File: config.mk
export PLATFORM = ihp-sg13g2
export DESIGN_NAME = tag_dispatch
export DESIGN_NICKNAME = d
export VERILOG_FILES = /design/src/rtl/tag_dispatch_pkg.sv /design/src/rtl/tag_fifo.sv /design/src/rtl/tag_dispatch.sv
export SDC_FILE = /design/constraint.sdc
export NUM_CORES = 1
export LEC_CHECK = 0
export ABC_CLOCK_PERIOD_IN_PS = 2200
export BUFFER_PORTS_ARGS = -buffer_cell sg13g2_buf_2
export CAP_MARGIN = 20
export CORE_MARGIN = 22
export CORE_UTILIZATION = 28
export DETAILED_ROUTE_END_ITERATION = 8
export PLACE_DENSITY = 0.56
export SLEW_MARGIN = 15
export SYNTH_ARGS = -nofsm -noshare
export SYNTH_HDL_FRONTEND = slang
export SYNTH_SLANG_ARGS = --single-unit
File: constraint.sdc
create_clock -name clk -period 2.2 [get_ports clk]
set_input_delay 0.33 -clock clk [delete_from_list [all_inputs] [get_ports clk]]
set_output_delay 0.33 -clock clk [all_outputs]
set_load 0.03 [all_outputs]
File: src/rtl/tag_dispatch_pkg.sv
// Shared definitions for the tag dispatch slice: width helper and FSM encodings.
package tag_dispatch_pkg;

   // Ceiling log2 with a floor of 1, matching the arbitration tree's tag sizing.
   function automatic int unsigned clog2(input int unsigned v);
      int unsigned r;
      int unsigned x;
      r = 0;
      x = (v > 32'd0) ? v - 32'd1 : 32'd0;
      while (x > 32'd0) begin
         r = r + 32'd1;
         x = x >> 1;
      end
      return (r == 32'd0) ? 32'd1 : r;
   endfunction

   typedef enum logic [1:0] {
      IDLE  = 2'd0,
      START = 2'd1,
      WAIT  = 2'd2
   } state_e;

endpackage

File: src/rtl/tag_fifo.sv
// Small in-order tag queue with occupancy count; pushes are dropped when full.
module tag_fifo
   import tag_dispatch_pkg::*;
#(
   parameter int unsigned TAG_SZ = 2,
   parameter int unsigned DEPTH  = 4,
   parameter int unsigned CNT_SZ = clog2(DEPTH) + 1
) (
   input  logic              clk,
   input  logic              rst_n,
   input  logic              push,
   input  logic              pop,
   input  logic [TAG_SZ-1:0] wdata,
   output logic [TAG_SZ-1:0] head_c,
   output logic [CNT_SZ-1:0] count,
   output logic              full_c,
   output logic              empty_c
);

   localparam int unsigned PTR_SZ = clog2(DEPTH);

   logic [TAG_SZ-1:0] mem [DEPTH];
   logic [PTR_SZ-1:0] wr_ptr;
   logic [PTR_SZ-1:0] rd_ptr;
   logic              do_push;
   logic              do_pop;

   assign full_c  = (count == CNT_SZ'(DEPTH));
   assign empty_c = (count == '0);
   assign do_push = push && !full_c;
   assign do_pop  = pop && !empty_c;
   assign head_c  = mem[rd_ptr];

   // Storage needs no reset; count guards every read.
   always_ff @(posedge clk) begin
      if (do_push) mem[wr_ptr] <= wdata;
   end

   // Pointers wrap naturally because DEPTH is a power of two.
   always_ff @(posedge clk or negedge rst_n) begin
      if (!rst_n) begin
         wr_ptr <= '0;
         rd_ptr <= '0;
         count  <= '0;
      end else begin
         if (do_push) wr_ptr <= wr_ptr + PTR_SZ'(1);
         if (do_pop)  rd_ptr <= rd_ptr + PTR_SZ'(1);
         case ({do_push, do_pop})
            2'b10:   count <= count + CNT_SZ'(1);
            2'b01:   count <= count - CNT_SZ'(1);
            default: count <= count;
         endcase
      end
   end

endmodule

File: src/rtl/tag_dispatch.sv
// Consumer end of the tag arbitration tree: queues winning tags, then starts and
// holds one agent at a time until it reports done.
module tag_dispatch
   import tag_dispatch_pkg::*;
#(
   parameter int unsigned N      = 4,
   parameter int unsigned TAG_SZ = clog2(N),
   parameter int unsigned DEPTH  = 4,
   parameter int unsigned CNT_SZ = clog2(DEPTH) + 1
) (
   input  logic              clk,
   input  logic              rst_n,
   input  logic [TAG_SZ-1:0] tag_in,
   input  logic              rdy_in,
   output logic              ack_out,
   output logic [N-1:0]      go_out,
   output logic [N-1:0]      sel_out,
   input  logic [N-1:0]      done_in,
   output logic              busy,
   output logic [CNT_SZ-1:0] count_out,
   output logic              err
);

   localparam logic [N-1:0] ONE = N'(1);

   state_e            state_q, state_d;
   logic [TAG_SZ-1:0] cur_tag_q, cur_tag_d;
   logic [N-1:0]      go_d, sel_d;
   logic              err_d;
   logic              pop;
   logic [TAG_SZ-1:0] head_c;
   logic              full_c;
   logic              empty_c;
   logic              head_ok;

   // No full-bypass: a same-cycle pop never frees a slot for the push.
   assign ack_out = rst_n && rdy_in && !full_c;
   assign head_ok = (32'(head_c) < N);

   tag_fifo #(
      .TAG_SZ (TAG_SZ),
      .DEPTH  (DEPTH),
      .CNT_SZ (CNT_SZ)
   ) u_fifo (
      .clk     (clk),
      .rst_n   (rst_n),
      .push    (ack_out),
      .pop     (pop),
      .wdata   (tag_in),
      .head_c  (head_c),
      .count   (count_out),
      .full_c  (full_c),
      .empty_c (empty_c)
   );

   always_ff @(posedge clk or negedge rst_n) begin
      if (!rst_n) begin
         state_q   <= IDLE;
         cur_tag_q <= '0;
         go_out    <= '0;
         sel_out   <= '0;
         busy      <= 1'b0;
         err       <= 1'b0;
      end else begin
         state_q   <= state_d;
         cur_tag_q <= cur_tag_d;
         go_out    <= go_d;
         sel_out   <= sel_d;
         busy      <= (state_d != IDLE);
         err       <= err_d;
      end
   end

   // Outputs are computed for the next state so they land registered in that state.
   always_comb begin
      state_d   = state_q;
      cur_tag_d = cur_tag_q;
      go_d      = '0;
      sel_d     = sel_out;
      err_d     = 1'b0;
      pop       = 1'b0;
      case (state_q)
         IDLE: begin
            if (!empty_c) begin
               pop = 1'b1;
               if (head_ok) begin
                  cur_tag_d = head_c;
                  state_d   = START;
                  go_d      = ONE << head_c;
                  sel_d     = ONE << head_c;
               end else begin
                  err_d = 1'b1;
               end
            end
         end
         START: state_d = WAIT;
         WAIT: begin
            if (done_in[cur_tag_q]) begin
               state_d = IDLE;
               sel_d   = '0;
            end
         end
         default: begin
            state_d = IDLE;
            sel_d   = '0;
         end
      endcase
   end

endmodule
File: ihp-sg13g2_excerpts/config.mk
# Some lines of ihp-sg13g2/config.mk
# The design's config.mk overrides what is set with ?=.
export DONT_USE_CELLS += \
sg13g2_lgcp_1 \
sg13g2_sighold \
sg13g2_slgcp_1 \
sg13g2_dfrbp_2
export IO_PLACER_V ?= Metal2
export IO_PLACER_H ?= Metal3
export CORE_MARGIN ?= 17.5
export PLACE_DENSITY ?= 0.65
export MIN_ROUTING_LAYER    ?= Metal2
export MAX_ROUTING_LAYER    ?= Metal5
File: ihp-sg13g2_excerpts/tech.lef
# Some lines of ihp-sg13g2/lef/sg13g2_tech.lef
LAYER Metal1
  TYPE ROUTING ;
  DIRECTION HORIZONTAL ;
  PITCH 0.42 ;
  WIDTH 0.16 ;
END Metal1
LAYER Metal2
  TYPE ROUTING ;
  DIRECTION VERTICAL ;
  PITCH 0.48 ;
  WIDTH 0.20 ;
END Metal2
LAYER Metal3
  TYPE ROUTING ;
  DIRECTION HORIZONTAL ;
  PITCH 0.42 ;
  WIDTH 0.20 ;
END Metal3
LAYER Metal4
  TYPE ROUTING ;
  DIRECTION VERTICAL ;
  PITCH 0.48 ;
  WIDTH 0.20 ;
END Metal4
LAYER Metal5
  TYPE ROUTING ;
  DIRECTION HORIZONTAL ;
  PITCH 0.42 ;
  WIDTH 0.20 ;
END Metal5
# Some lines of ihp-sg13g2/lef/sg13g2_stdcell.lef
SITE CoreSite
  CLASS CORE ;
  SIZE 0.48 BY 3.78 ;
END CoreSite
File: ihp-sg13g2_excerpts/setRC.tcl
# Some lines of ihp-sg13g2/setRC.tcl
# kohm/um and pF/um, for estimates until the routed wires are extracted.
set_layer_rc -layer Metal2 -resistance 2.53519E-03 -capacitance 1.69121E-04
set_layer_rc -layer Metal3 -resistance 1.54329E-03 -capacitance 1.82832E-04
set_layer_rc -layer Metal4 -resistance 6.31424E-04 -capacitance 1.66454E-04
set_layer_rc -layer Metal5 -resistance 6.84051E-04 -capacitance 8.57431E-05
set_wire_rc -signal -resistance 2.07259E-03 -capacitance 1.73072E-04
set_wire_rc -clock -resistance 2.48603E-03 -capacitance 1.44812E-04
File: ihp-sg13g2_excerpts/cells.lib
/* Excerpt of the cell library that the flow read, with its values unchanged. Cells: for some kinds
   of gate, the type with the most instances after synthesis of run 1. It also covers part of the
   worst setup path after layout of run 1. Delay tables are given for some arcs of that path, cut to
   the rows and columns near its slews and loads. Of an arc's conditions, only those that set its
   delay on the path are kept. Everything else is left out. */
/* ihp-sg13g2/lib/sg13g2_stdcell_typ_1p20V_25C.lib */
library (sg13g2_stdcell_typ_1p20V_25C) {
  delay_model : table_lookup;
  capacitive_load_unit (1,pf);
  leakage_power_unit : "1pW";
  time_unit : "1ns";
  voltage_unit : "1V";
  nom_temperature : 25;
  nom_voltage : 1.2;
  operating_conditions (sg13g2_stdcell_typ_1p20V_25C) {
    process : 1;
    temperature : 25;
    voltage : 1.2;
  }
  lu_table_template (TIMING_DELAY_7x7ds1) {
    variable_1 : input_net_transition;
    variable_2 : total_output_net_capacitance;
  }
  cell (sg13g2_a21o_2) {
    area : 14.5152;
    pin (X) {
      direction : "output";
      function : "((A1*A2)+B1)";
      timing () {
        related_pin : "A2";
        timing_sense : positive_unate;
        timing_type : combinational;
        when : "!B1";
        cell_fall (TIMING_DELAY_7x7ds1) {
          index_1 ("0.0186, 0.0966, 0.174");
          index_2 ("0.001, 0.0468");
          values ( \
            "0.125686, 0.20309", \
            "0.157745, 0.235208", \
            "0.181923, 0.260682" \
          );
        }
      }
    }
    pin (A1) {
      direction : "input";
      capacitance : 0.00289873;
      rise_capacitance : 0.00286464;
      fall_capacitance : 0.00293283;
    }
    pin (A2) {
      direction : "input";
      capacitance : 0.00289238;
      rise_capacitance : 0.00291945;
      fall_capacitance : 0.00286531;
    }
    pin (B1) {
      direction : "input";
      capacitance : 0.00274853;
      rise_capacitance : 0.00279527;
      fall_capacitance : 0.00270179;
    }
  }
  cell (sg13g2_buf_2) {
    area : 9.072;
    pin (X) {
      direction : "output";
      function : "A";
      timing () {
        related_pin : "A";
        timing_sense : positive_unate;
        timing_type : combinational;
        cell_rise (TIMING_DELAY_7x7ds1) {
          index_1 ("0.0186, 0.0966, 0.174");
          index_2 ("0.001, 0.0468");
          values ( \
            "0.0560683, 0.126202", \
            "0.0935084, 0.164723", \
            "0.117733, 0.190429" \
          );
        }
      }
    }
    pin (A) {
      direction : "input";
      capacitance : 0.00261926;
      rise_capacitance : 0.002663;
      fall_capacitance : 0.00257552;
    }
  }
  cell (sg13g2_dfrbpq_1) {
    area : 48.9888;
    cell_leakage_power : 510.516;
    pin (Q) {
      direction : "output";
      function : "IQ";
      timing () {
        related_pin : "CLK";
        timing_sense : non_unate;
        timing_type : rising_edge;
        cell_rise (TIMING_DELAY_7x7ds1) {
          index_1 ("0.0186, 0.0966");
          index_2 ("0.001, 0.0234");
          values ( \
            "0.156312, 0.221556", \
            "0.193883, 0.259702" \
          );
        }
      }
    }
    pin (CLK) {
      direction : "input";
      capacitance : 0.00276968;
      rise_capacitance : 0.00296935;
      fall_capacitance : 0.00253673;
    }
    pin (D) {
      direction : "input";
      capacitance : 0.00141962;
      rise_capacitance : 0.00140953;
      fall_capacitance : 0.00142972;
    }
    pin (RESET_B) {
      direction : "input";
      capacitance : 0.00508666;
      rise_capacitance : 0.00509659;
      fall_capacitance : 0.00507838;
    }
    ff (IQ,IQN) {
      clear : "RESET_B'";
      clocked_on : "CLK";
      next_state : "D";
    }
  }
  cell (sg13g2_inv_4) {
    area : 10.8864;
    pin (Y) {
      direction : "output";
      function : "!(A)";
      timing () {
        related_pin : "A";
        timing_sense : negative_unate;
        timing_type : combinational;
        cell_rise (TIMING_DELAY_7x7ds1) {
          index_1 ("0.0186, 0.0966");
          index_2 ("0.001, 0.0936");
          values ( \
            "0.01671, 0.0844096", \
            "0.031066, 0.126824" \
          );
        }
      }
    }
    pin (A) {
      direction : "input";
      capacitance : 0.0112211;
      rise_capacitance : 0.0114223;
      fall_capacitance : 0.0110198;
    }
  }
  cell (sg13g2_mux2_1) {
    area : 18.144;
    cell_leakage_power : 246.339;
    pin (X) {
      direction : "output";
      function : "(!S*A0)+(S*A1)";
    }
    pin (A0) {
      direction : "input";
      capacitance : 0.00278055;
      rise_capacitance : 0.00282301;
      fall_capacitance : 0.00273808;
    }
    pin (A1) {
      direction : "input";
      capacitance : 0.00288461;
      rise_capacitance : 0.0029269;
      fall_capacitance : 0.00284232;
    }
    pin (S) {
      direction : "input";
      capacitance : 0.00505031;
      rise_capacitance : 0.00509659;
      fall_capacitance : 0.00500403;
    }
  }
  cell (sg13g2_nor2_2) {
    area : 10.8864;
    pin (Y) {
      direction : "output";
      function : "!(A+B)";
      timing () {
        related_pin : "A";
        timing_sense : negative_unate;
        timing_type : combinational;
        cell_fall (TIMING_DELAY_7x7ds1) {
          index_1 ("0.0966, 0.174, 0.3294");
          index_2 ("0.001, 0.0234");
          values ( \
            "0.0488899, 0.091966", \
            "0.0630889, 0.119788", \
            "0.0821447, 0.160538" \
          );
        }
      }
    }
    pin (A) {
      direction : "input";
      capacitance : 0.00580332;
      rise_capacitance : 0.0057576;
      fall_capacitance : 0.00584904;
    }
    pin (B) {
      direction : "input";
      capacitance : 0.00560432;
      rise_capacitance : 0.00575112;
      fall_capacitance : 0.00545751;
    }
  }
  cell (sg13g2_o21ai_1) {
    area : 9.072;
    cell_leakage_power : 126.64;
    pin (Y) {
      direction : "output";
      function : "!((A1+A2)*B1)";
    }
    pin (A1) {
      direction : "input";
      capacitance : 0.00337155;
      rise_capacitance : 0.00346418;
      fall_capacitance : 0.00327892;
    }
    pin (A2) {
      direction : "input";
      capacitance : 0.0033406;
      rise_capacitance : 0.00352754;
      fall_capacitance : 0.00315366;
    }
    pin (B1) {
      direction : "input";
      capacitance : 0.00320963;
      rise_capacitance : 0.00329962;
      fall_capacitance : 0.00311964;
    }
  }
}
Yosys cells after proc, flatten, opt, wreduce, memory -nomap -nowiden --
Memory sizes are Yosys's and may differ from the RTL's. Cells that the tools add are included.
Word-level totals: memories 1, RAM bits 8, word-level logic and storage cells 51, register bits 20, output and inout port bits 14, input bits 9
Memories:
- u_fifo.mem | depth 4, width 2, rd ports 1, clocked after Yosys merged registers in 0, write ports 1, line tag_fifo.sv:22 | logic [TAG_SZ-1:0] mem [DEPTH];
Operators by class: equal/unequal tests 7, magnitude comparators 1, bitwise operators 2, reduce and logical (&&, ||, !) cells 12, add/sub/neg operators 4, mux-type cells 15, shift operators 1
Operators with widths (count):
- 4-bit two-way mux | 4
- 4-bit case mux with 3 select lines | 1
- 2-bit case mux with 3 select lines | 1
- 3-bit case mux with 2 select lines | 1
- 1-bit two-way mux | 5
- 2-bit by 1-bit adder with 2-bit output, second input constant | 2
- 2-bit by 1-bit equality test with 1-bit output, second input constant | 2
- 2-bit equality test, second input constant | 2
- 1-bit logical AND | 4
- 2-bit two-way mux | 2
- 2-bit != test, second input constant | 2
- 2-bit nonzero test | 2
- 1-bit by 2-bit << shifter with 4-bit output, first input constant | 1
- 3-bit by 1-bit adder with 3-bit output, second input constant | 1
- 3-bit equality test, second input constant | 1
- 3-bit logical NOT | 1
- 2-bit by 3-bit < comparator with 1-bit output, second input constant | 1
- 3-bit AND reduction | 1
- 3-bit by 1-bit subtractor with 3-bit output, second input constant | 1
- 1-bit binary-select mux with 2-bit select | 1
- 1-bit logical NOT | 2
- 2-bit logical NOT | 1
- 1-bit NOT | 2
- 2-bit AND reduction | 1

Logic depth before layout (Yosys ltp) --
Gate-level depths: netlist of run 1.
word-level depth 6, gate-level depth with buffers 6, depth with buffers taken out 5

Hierarchy --
From an unflattened synthesis of run 1, not the netlist that was laid out.
Second synthesis, totals: cell total of the unflattened synthesis 116, area, all modules 2367.8 um^2
By module, submodules not included:
- tag_fifo | area an instance 1382.6 um^2, seq. area each 734.8 um^2, instances 1, cells each 65
- tag_dispatch | area an instance 985.2 um^2, seq. area each 636.9 um^2, instances 1, cells each 51

Least setup slack after synthesis of run 1 --
OpenSTA, ideal clock, no wires.
path type reg2reg, from register u_fifo.count[0], to memory u_fifo.mem[1][0], arrival time 0.947 ns, clock period less this slack 1.065 ns, path slack 1.135 ns, cell stages (with the launch flop) 7, data required time 2.082 ns, setup time 0.118 ns, buffers on the path 1, cell sequence dfrbpq_1 -> buf_8 -> nor2_2 -> a21o_2 -> inv_4 -> nand3b_1 -> mux2_1
Between the ends: word-level cells in the longest chain between the ends 6
Ends and longest elaborated chain:
- from (decl) | line tag_fifo.sv:15 | output logic [CNT_SZ-1:0] count,
- from (signal assigned) | line tag_fifo.sv:49 | 2'b10: count <= count + CNT_SZ'(1);
- from (signal assigned) | line tag_fifo.sv:50 | 2'b01: count <= count - CNT_SZ'(1);
- from (signal assigned) | line tag_fifo.sv:51 | default: count <= count;
- 3-bit equality test | line tag_fifo.sv:28 | assign full_c = (count == CNT_SZ'(DEPTH));
- 1-bit logical NOT | line tag_dispatch.sv:37 | assign ack_out = rst_n && rdy_in && !full_c;
- 1-bit logical AND | line tag_dispatch.sv:37
- named net ack_out | line tag_dispatch.sv:15 | output logic ack_out,
- 1-bit logical AND | line tag_fifo.sv:30 | assign do_push = push && !full_c;
- 1-bit two-way mux | line tag_fifo.sv:36 | if (do_push) mem[wr_ptr] <= wdata;
- 1-bit two-way mux (implied by the code) | line tag_fifo.sv:36
- to (decl) | line tag_fifo.sv:22
The timed path passes the listed nets, and every way through them passes these cells.

Worst setup path after layout of run 1 --
from register u_fifo.count[0], to output port ack_out
Between the ends: word-level cells in the longest chain between the ends 3
Ends and longest elaborated chain (line):
- 3-bit equality test | tag_fifo.sv:28
- 1-bit logical NOT | tag_dispatch.sv:37
- 1-bit logical AND | tag_dispatch.sv:37
- to (decl) | tag_dispatch.sv:15
Every way passes these cells.

The excerpt's cells in the synthesized netlist of run 1 --
Cells by type:
- dfrbpq_1 | count 28, area 1371.7 um^2
- mux2_1 | count 9, area 163.3 um^2
- o21ai_1 | count 7, area 63.5 um^2
- inv_4 | count 2, area 21.8 um^2
- nor2_2 | count 2, area 21.8 um^2
- a21o_2 | count 1, area 14.5 um^2
- types not in the excerpt (20) | count 50, area 571.5 um^2
- all cells | count 99, area 2228.1 um^2

Worst setup path after layout of run 1, arc by arc --
Extracted parasitics: loads include the wires, and delays are computed at the effective capacitance, not at the whole load.
Start of the path: path type reg2out, launch clock arrival 0.1911 ns
Arc by arc:
- dfrbpq_1 | pins CLK->Q, edges rise->rise, input wire delay 0.0000 ns, slew at the input 0.0483 ns, fanout 2, load capacitance 0.0087 pF, arc delay 0.1931 ns, output arrival 0.3842 ns
- buf_1 | pins A->X, edges rise->rise, input wire delay 0.0001 ns, slew at the input 0.0451 ns, fanout 8, load capacitance 0.0398 pF, arc delay 0.1725 ns, output arrival 0.5568 ns
- nor2_2 | pins A->Y, edges rise->fall, input wire delay 0.0003 ns, slew at the input 0.1674 ns, fanout 1, load capacitance 0.0032 pF, arc delay 0.0674 ns, output arrival 0.6245 ns
- a21o_2 | pins A2->X, edges fall->fall, input wire delay 0.0000 ns, slew at the input 0.0424 ns, fanout 3, load capacitance 0.0202 pF, arc delay 0.1678 ns, output arrival 0.7924 ns
- inv_4 | pins A->Y, edges fall->rise, input wire delay 0.0002 ns, slew at the input 0.0551 ns, fanout 6, load capacitance 0.0295 pF, arc delay 0.0482 ns, output arrival 0.8408 ns
- buf_2 | pins A->X, edges rise->rise, input wire delay 0.0004 ns, slew at the input 0.0422 ns, fanout 1, load capacitance 0.0326 pF, arc delay 0.1157 ns, output arrival 0.9568 ns
At the end point: arrival time 0.9574 ns, data required time 1.8700 ns, path slack 0.9126 ns

==> impl_metrics.json, run 1 <==
{
  "status": "finished, final reports clean",
  "syn-cell-area_um2": 2230,
  "cts_max_path_buffers": 2,
  "ys_ff_latch": 28,
  "postCtsSetupRepairBufs": 0,
  "leakagePower_nw": 335,
  "drive_gt1_share_pct": 24.6,
  "num-nets-final": 145,
  "fin_crit_sh_pct": 58.5,
  "critPathLaunchType": "register",
  "synth_cells": 99,
  "required_ns": 1.87,
  "die_x_um": 133,
  "dr.pass1.iters": 4,
  "hpwl_um": 2840,
  "finalSetupTns_ns": 0,
  "cts-htree-levels": 2,
  "clk_pin_slew_ns": 0.05,
  "maxCapViolCount": 0,
  "cts_resized": 0,
  "port_buffers": 21,
  "hold_viol_final": 0,
  "io_pins": 23,
  "diodes": 0,
  "placed_area_um2": 2470,
  "setup_viol": 0,
  "cts_made_buffers": 5,
  "postRouteAntennaNets": 0,
  "fin_skew_ns": 0.00434,
  "cts-root-buf": "buf_4",
  "yosys_warnings": 1,
  "max_freq_mhz": 777,
  "gr-usage-all-layers_pct": 3.03,
  "grt_pass1_vias": 819,
  "drc": 0,
  "vias_per_cell": 5.58,
  "nWellTaps": 0,
  "vias": 748,
  "tritoncts": "done",
  "fin_area_um2": 2540,
  "grt_max_degree": 9,
  "dieArea_um2": 17700,
  "critical_path_peak_fanout": 8,
  "grt_pass1_wl_um": 5770,
  "gp_congestion": 0.480,
  "hold_class": "register to register",
  "max_slew_margin_pct": 87.4,
  "crit_path_end_kind": "output port",
  "ys_types": 26,
  "worstMarginPinSlew_ns": 0.317,
  "period_minus_slack_ns": 1.29,
  "start_util_pct": 28.9,
  "overflow": 0,
  "syn_to_final_growth_pct": 14.0,
  "clock_latency_ns": 0.19,
  "crit_type": "register to output port",
  "ir_drop_uv": 3100,
  "avgRoutedWirePerCell_um": 26.5,
  "powerDensity_nw_per_um2": 724,
  "drtIter0Drc": 51,
  "core_region_area_um2": 7720,
  "die_h_um": 133,
  "seq_area_frac_synth_pct": 61.6,
  "cts_hold_buf": 0,
  "slew_violations": 0,
  "antenna_found_initial": 0,
  "syn_avg_cell_area_um2": 22.5,
  "finalPower_w": 0.00184,
  "drv_fanout": 0,
  "rsz0062_at_grt": "false",
  "fp-row-count": 23,
  "drt_wl_total_um": 3550,
  "arrival_ns": 0.96,
  "cts.sinks": 28
}
cells by family (layout without fill, tap and decap cells):
logic type | Yosys count | in the layout | synth area share [%]
AOI/OAI and AO/OA | 13 | 13 | 5.78
xor gates and xnor gates | 5 | 5 | 3.26
buffers and inverters | 9 | 37 | 3.58
DFF | 28 | 28 | 61.6
muxes | 13 | 13 | 13.4
other | 2 | 9 | 0.651
and+or+nand+nor | 29 | 29 | 11.8
cell usage in the layout, fill, tap and decap left out:
master	synthesis	routed
nand3b_1	1	1
a21oi_1	4	4
buf_1	1	4
tielo	1	1
nand2b_1	2	2
nand3_1	6	6
inv_4	2	2
buf_4	0	5
dfrbpq_1	28	28
and2_1	1	1
inv_1	5	5
mux2_1	9	9
a21o_2	1	1
mux2_2	1	1
a221oi_1	1	1
tiehi	1	8
buf_2	0	21
nand2_1	5	5
o21ai_1	7	7
nor2_1	5	5
mux4_1	3	3
xnor2_1	5	5
and4_1	1	1
nor2b_1	1	1
nand2b_2	1	1
nor3_1	4	4
nor2_2	2	2
critical path, cell delays in order (launching register included):
cell and delay, ns:
dfrbpq_1 0.19, buf_1 0.17, nor2_2 0.07, a21o_2 0.17
inv_4 0.05, buf_2 0.12
synthesized netlist by cell type:
cell	n	share of area, %
tielo	1	0.33
nor2_2	2	0.98
mux2_2	1	0.90
a21o_2	1	0.65
mux4_1	3	5.1
o21ai_1	7	2.9
nand3b_1	1	0.57
a21oi_1	4	1.6
buf_1	1	0.33
mux2_1	9	7.3
nor2b_1	1	0.41
buf_8	1	1.1
dfrbpq_1	28	62
nand3_1	6	2.4
inv_4	2	0.98
inv_1	5	1.2
tiehi	1	0.33
nand2b_2	1	0.65
nand2b_1	2	0.81
nor2_1	5	1.6
a221oi_1	1	0.65
nor3_1	4	1.6
xnor2_1	5	3.3
and2_1	1	0.41
and4_1	1	0.65
nand2_1	5	1.6
metal layers:
layer,track usage [%],vias up,wire (um),share of wire [%]
Metal1,-,431,-,-
Metal2,7.95,315,2110,60
Metal3,4.59,2,1430,40
Metal4,0,0,8,0.23
Metal5,0,-,0,0
registers in the layout, indices dropped and copies added (netlist names):
register,cells
u_fifo.mem,8
go_out,4
sel_out,4
u_fifo.count,3
cur_tag_q,2
state_q,2
u_fifo.rd_ptr,2
u_fifo.wr_ptr,2
busy,1
final cells by class:
| class | count | area [um^2] |
|---|---|---|
| flip-flops and latches | 28 | 1370 |
| clock buffers | 5 | 72.6 |
| tie cells | 9 | 65.3 |
| fillers | 505 | 5180 |
| inverters | 7 | 49.0 |
| repair buffers | 25 | 220 |
| multi-input cells | 60 | 762 |
path summary, 6_finish.rpt:
kind	from	end	slack (ns)	depth (start not counted)
worst min-delay path	sel_out[2]	sel_out[2]	0.29	2
max in group asynchronous	rst_n	go_out[3]	1.22	4
min in group asynchronous	rst_n	u_fifo.wr_ptr[0]	0.33	1
worst max-delay path	u_fifo.count[0]	ack_out	0.91	5
worst min register to register	sel_out[2]	sel_out[2]	0.29	2
worst max register to register	cur_tag_q[0]	sel_out[3]	1.09	4
metrics by stage:
step	cells	setup WS (ns)	hold WS (ns)	util, %
6_report	134	0.913	0.288	32.9
5_1_grt	134	0.850	0.312	32.9
4_1_cts	134	0.902	0.295	32.9
3_5_place_dp	129	0.988	0.281	32.0
3_3_place_gp	129	1.02	0.279	32.0
2_1_floorplan	106	1.14	0.284	-
report_power, final:
part           switching [W]  total, W  internal [W]
Clock              0.0000971  0.000181     0.0000840
Combinational       0.000291  0.000549      0.000258
Sequential          0.000102   0.00111       0.00101
Total               0.000490   0.00184       0.00135
Note: power is estimated with default switching activity, not from simulation.
==> run 2, diff against run 1 <==
- ABC_AREA: unset -> 1
- ABC_CLOCK_PERIOD_IN_PS: 2200 -> 1290
- clock period: 2.2 -> 1.29 ns (I/O delays scaled with it)
==> impl_metrics.json, run 2 <==
{
  "status": "finished, final reports clean",
  "period_minus_slack_ns": 1.04,
  "r2r_cells": 7,
  "required_ns": 1.10,
  "grt_pass1_vias": 969,
  "cts.sinks": 28,
  "hp-start": "tag_in[1]",
  "hold_ws_ns": 0.233,
  "postRouteAntennaNets": 0,
  "cts_hold_buf": 0,
  "dr.pass1.iters": 4,
  "fp-row-count": 23,
  "crit_type": "register to output port",
  "max_slew_margin_pct": 91.0,
  "cts_made_buffers": 5,
  "cts-root-buf": "buf_4",
  "die_x_um": 135,
  "arrival_ns": 0.85,
  "dieArea_um2": 18300,
  "nWellTaps": 0,
  "ys_ff_latch": 28,
  "fin_skew_ns": 0.00485,
  "slew_violations": 0,
  "clk_pin_slew_ns": 0.05,
  "cts-htree-levels": 2,
  "clock_latency_ns": 0.20,
  "worstMarginPinSlew_ns": 0.226,
  "vias_per_cell": 5.26,
  "seq_area_frac_synth_pct": 58.9,
  "synth_flop_cell": "dfrbpq_1",
  "hpwl_um": 2960,
  "syn_avg_cell_area_um2": 16.5,
  "fin_crit_sh_pct": 80.6,
  "drtIter0Drc": 22,
  "tritoncts": "done",
  "yosys_warnings": 1,
  "core_region_area_um2": 7890,
  "synth_top_area_share_pct": 58.9,
  "yosysMostFrequentCell": "nand2_1",
  "powerDensity_nw_per_um2": 1190,
  "ys_types": 24,
  "ys_top_cells_by_count": "nand2_1 (32), dfrbpq_1 (28), inv_1 (23), o21ai_1 (13), nand3_1 (11)",
  "hold_viol_final": 0,
  "syn_to_final_growth_pct": 12.8,
  "cts_max_path_buffers": 2,
  "port_buffers": 21,
  "die_h_um": 135,
  "finalSetupTns_ns": 0,
  "yosys.area.top_type": "dfrbpq_1",
  "layout_commonest_cell": "nand2_1",
  "netlist_top_cells_area": "dfrbpq_1 (59%), nand2_1 (10%), inv_1 (5.4%), o21ai_1 (5.1%), nand3_1 (4.3%)",
  "rsz0062_at_grt": "false",
  "drive_gt1_share_pct": 21.3,
  "drc": 0,
  "hold_depth": 3,
  "synth_cells": 141,
  "worstHoldEndpoint": "u_fifo.mem[2][1]",
  "gr-usage-all-layers_pct": 2.96,
  "start_util_pct": 29.5,
  "ir_drop_uv": 5920,
  "drt_wl_total_um": 3720,
  "avgRoutedWirePerCell_um": 21.4,
  "mostFrequentLayoutCells": "nand2_1 (32), dfrbpq_1 (28), inv_1 (23), buf_2 (22), o21ai_1 (13)",
  "grt_max_degree": 9,
  "grt_pass1_wl_um": 5640,
  "rr_endpoint": "sel_out[2]",
  "setup_viol": 0,
  "overflow": 0,
  "n_fill_cell": 534,
  "drv_fanout": 0,
  "finalPower_w": 0.00314,
  "maxCapViolCount": 0,
  "largest_reg_flops": 8,
  "top_regs": "u_fifo.mem x8, go_out x4, sel_out x4",
  "r2r_slack_ns": 0.27,
  "diodes": 0,
  "syn-cell-area_um2": 2330,
  "cts_resized": 0,
  "postCtsSetupRepairBufs": 0,
  "critPathLaunchType": "register",
  "antenna_found_initial": 0,
  "leakagePower_nw": 335,
  "num-nets-final": 185,
  "hold_class": "input pin to register",
  "max_freq_mhz": 962,
  "vias": 915,
  "rr_startpoint": "u_fifo.count[1]",
  "crit_path_end_kind": "output port",
  "top_register": "u_fifo.mem",
  "critical_path_peak_fanout": 6,
  "gp_congestion": 0.484,
  "io_pins": 23
}
run 2: changes by cell type after synthesis, sizes merged, moves of 2 or more:
cell,before,now
nand2b,3,1
nand2,5,36
nand3,6,11
inv,7,24
mux4,3,0
o21ai,7,13
nor3,4,1
mux2,10,0
run 2: routing by layer:
layer / track usage (%) / vias to the layer above / wire, um
Metal4: 0 / 0 / 54
Metal5: 0 / - / 0
Metal3: 4.78 / 6 / 1720
Metal2: 7.38 / 388 / 1950
Metal1: - / 521 / -
run 2: layout make-up:
type	instances	area, um^2	area share (%)
inverters	24	136	5.18
flip-flops and latches	28	1370	52.2
multi-input cells	84	766	29.2
tie cells	9	65.3	2.49
clock buffers	5	72.6	2.76
repair buffers	24	214	8.15
run 2: where the power goes:
group          switching [W]  total, W  internal, W
clock network       0.000178  0.000322     0.000144
logic               0.000591  0.000943     0.000352
registers           0.000160   0.00187      0.00171
total               0.000929   0.00314      0.00221
run 2: how the worst max path moves through the flow:
stage	startpoint	endpoint	depth (start not counted)
finish	u_fifo.count[1]	ack_out	3
floorplan	u_fifo.count[0]	u_fifo.mem[0][0]	4
global placement	rst_n	u_fifo.mem[1][1]	7
global route	u_fifo.count[1]	sel_out[3]	7
CTS	u_fifo.count[1]	ack_out	3
detailed placement	rst_n	u_fifo.mem[1][0]	7
run 2: worst max-delay path, cell delays in order (launching register included):
cell      delay [ns]
dfrbpq_1        0.24
nor2_2          0.07
a21oi_2         0.16
buf_2           0.17
run 2: logic make-up after synthesis:
| family | after synthesis | synth area share [%] |
|---|---|---|
| compound gates | 20 | 8.34 |
| flops | 28 | 58.9 |
| xor+xnor | 6 | 3.74 |
| simple gates | 58 | 20.8 |
| other cells | 2 | 0.624 |
| buf+inv | 27 | 7.56 |
run 2: per-stage QoR:
step | cell area [um^2] | cells | utilization [%] | worst slack, ns
global route | 2630 | 174 | 33.3 | 0.170
floorplan | 2380 | 148 | - | 0.267
CTS | 2630 | 174 | 33.3 | 0.226
finish | 2630 | 174 | 33.3 | 0.250
global placement | 2550 | 169 | 32.4 | 0.269
detailed placement | 2550 | 169 | 32.4 | 0.248
==> run 3, diff against run 2 <==
- ABC_CLOCK_PERIOD_IN_PS: 1290 -> 1050
- clock period: 1.29 -> 1.05 ns (I/O delays scaled with it)
==> impl_metrics.json, run 3 (synthesis results as in run 2) <==
{
  "wl_metal2_um": 1920,
  "fin_skew_ns": 0.00205,
  "dieArea_um2": 18300,
  "wl_metal3_um": 1800,
  "hold_class": "input pin to register",
  "layout_commonest_cell": "nand2_1",
  "drive_gt1_share_pct": 20.6,
  "overflow": 0,
  "gr-usage-all-layers_pct": 3.05,
  "top_register": "u_fifo.mem",
  "drt_wl_total_um": 3720,
  "grt_pass1_wl_um": 5960,
  "arrival_ns": 0.83,
  "post-place-cells": 172,
  "diodes": 0,
  "fp-row-count": 23,
  "critical_path_peak_fanout": 6,
  "cts_max_path_buffers": 2,
  "maxCapViolCount": 0,
  "max_slew_margin_pct": 91.5,
  "critPathLaunchType": "register",
  "final_util_pct": 33.9,
  "pwr-share-clk_pct": 10.0,
  "fin_area_um2": 2670,
  "antenna_found_initial": 0,
  "clock_latency_ns": 0.19,
  "cts.sinks": 28,
  "cts_made_buffers": 5,
  "cp_slowest_cell": "dfrbpq_1",
  "die_h_um": 135,
  "cp_top_family": "flip-flops",
  "fin_cells": 180,
  "fin_crit_sh_pct": 93.8,
  "hold_viol_final": 0,
  "grt_max_degree": 9,
  "n_fill_cell": 535,
  "clk_pin_slew_ns": 0.05,
  "nWellTaps": 0,
  "cts_hold_buf": 0,
  "ir_drop_uv": 8340,
  "cp_cell_sequence": "nor2_2 -> a21oi_2 -> buf_2",
  "worstMarginPinSlew_ns": 0.214,
  "start_util_pct": 29.5,
  "placed_area_um2": 2570,
  "io_pins": 23,
  "gp_congestion": 0.477,
  "dp_worst_setup_slack_ns": 0.0821,
  "critical_path_buf_inv_count": 1,
  "vias_per_cell": 5.12,
  "grt_pass1_vias": 1030,
  "hpwl_um": 2930,
  "num-nets-final": 191,
  "cts-root-buf": "buf_4",
  "port_buffers": 21,
  "max_freq_mhz": 1020,
  "vias": 921,
  "intPower_w": 0.00275,
  "pwr-share-comb_pct": 31.4,
  "slew_violations": 0,
  "core_region_area_um2": 7890,
  "powerDensity_nw_per_um2": 1460,
  "avgRoutedWirePerCell_um": 20.7,
  "setup_viol": 0,
  "p_switching_w": 0.00114,
  "tritoncts": "done",
  "drtIter0Drc": 19,
  "cp_slowest_stage_delay_ns": 0.23,
  "leakagePower_nw": 332,
  "period_minus_slack_ns": 0.984,
  "mostFrequentLayoutCells": "nand2_1 (32), dfrbpq_1 (28), inv_1 (23), buf_2 (21), o21ai_1 (13)",
  "drc": 0,
  "top_regs": "u_fifo.mem x8, go_out x4, sel_out x4",
  "syn_to_final_growth_pct": 14.9,
  "status": "finished, final reports clean",
  "drv_fanout": 0,
  "seqPwrFrac_pct": 58.6,
  "metal4_length_um": 0,
  "dr.pass1.iters": 3,
  "finalSetupTns_ns": 0,
  "postRouteAntennaNets": 0,
  "die_x_um": 135,
  "cts-htree-levels": 2,
  "crit_path_end_kind": "output port",
  "required_ns": 0.89,
  "rsz0062_at_grt": "false",
  "post-route-worst-setup-slack_ns": 0.0656,
  "largest_reg_flops": 8,
  "crit_type": "register to output port",
  "p_sw_share_pct": 29.3
}
run 3: power groups by stage:
stage | logic (W) | clock network (W) | registers, W
detailed placement | 0.00121 | 0 | 0.00231
global placement | 0.00120 | 0 | 0.00231
floorplan | 0.000768 | 0 | 0.00241
global route | 0.00139 | 0.000442 | 0.00232
finish | 0.00122 | 0.000390 | 0.00228
CTS | 0.00121 | 0.000414 | 0.00229
run 3: what timing repair did:
item / 4_1_cts / 5_1_grt
setup buffers: 0 / 3
gates resized for setup: 0 / 1
setup endpoints to repair: 0 / 5
run 3: path summary, 6_finish.rpt:
check | slack, ns | endpoint | cells after the start | start
worst max-delay path | 0.07 | ack_out | 3 | u_fifo.count[0]
worst min-delay path | 0.20 | u_fifo.mem[2][0] | 3 | tag_in[0]
worst max register to register | 0.10 | sel_out[3] | 7 | u_fifo.count[0]
worst min register to register | 0.30 | u_fifo.mem[2][0] | 2 | u_fifo.mem[2][0]
max in group asynchronous | 0.45 | sel_out[1] | 3 | rst_n
min in group asynchronous | 0.32 | sel_out[0] | 2 | rst_n
run 3: per-stage QoR:
step	hold slack (ns)	power, W
2_1_floorplan	0.255	0.00318
3_3_place_gp	0.281	0.00350
5_1_grt	0.209	0.00415
4_1_cts	0.199	0.00391
6_report	0.200	0.00389
3_5_place_dp	0.284	0.00351
run 3: worst register-to-register path: stages, from the launching register on:
cell,delay [ns]
dfrbpq_1,0.22
nor2_2,0.10
nand2_1,0.10
nand2_2,0.08
buf_4,0.12
buf_1,0.09
nand3_1,0.08
nand2_1,0.04
run 3: routing by layer:
metal / part of all wire (%) / up-vias / track usage [%]
Metal5: 0 / - / 0
Metal4: 0 / 0 / 0
Metal3: 48 / 0 / 5.41
Metal2: 52 / 389 / 6.94
Metal1: - / 532 / -
run 3: layout make-up:
cell class	instances	area [um^2]	area share [%]
flip-flops and latches	28	1370	51.3
tie cells	9	65.3	2.44
multi-input cells	84	766	28.6
repair buffers	30	263	9.84
inverters	24	136	5.09
clock buffers	5	72.6	2.71
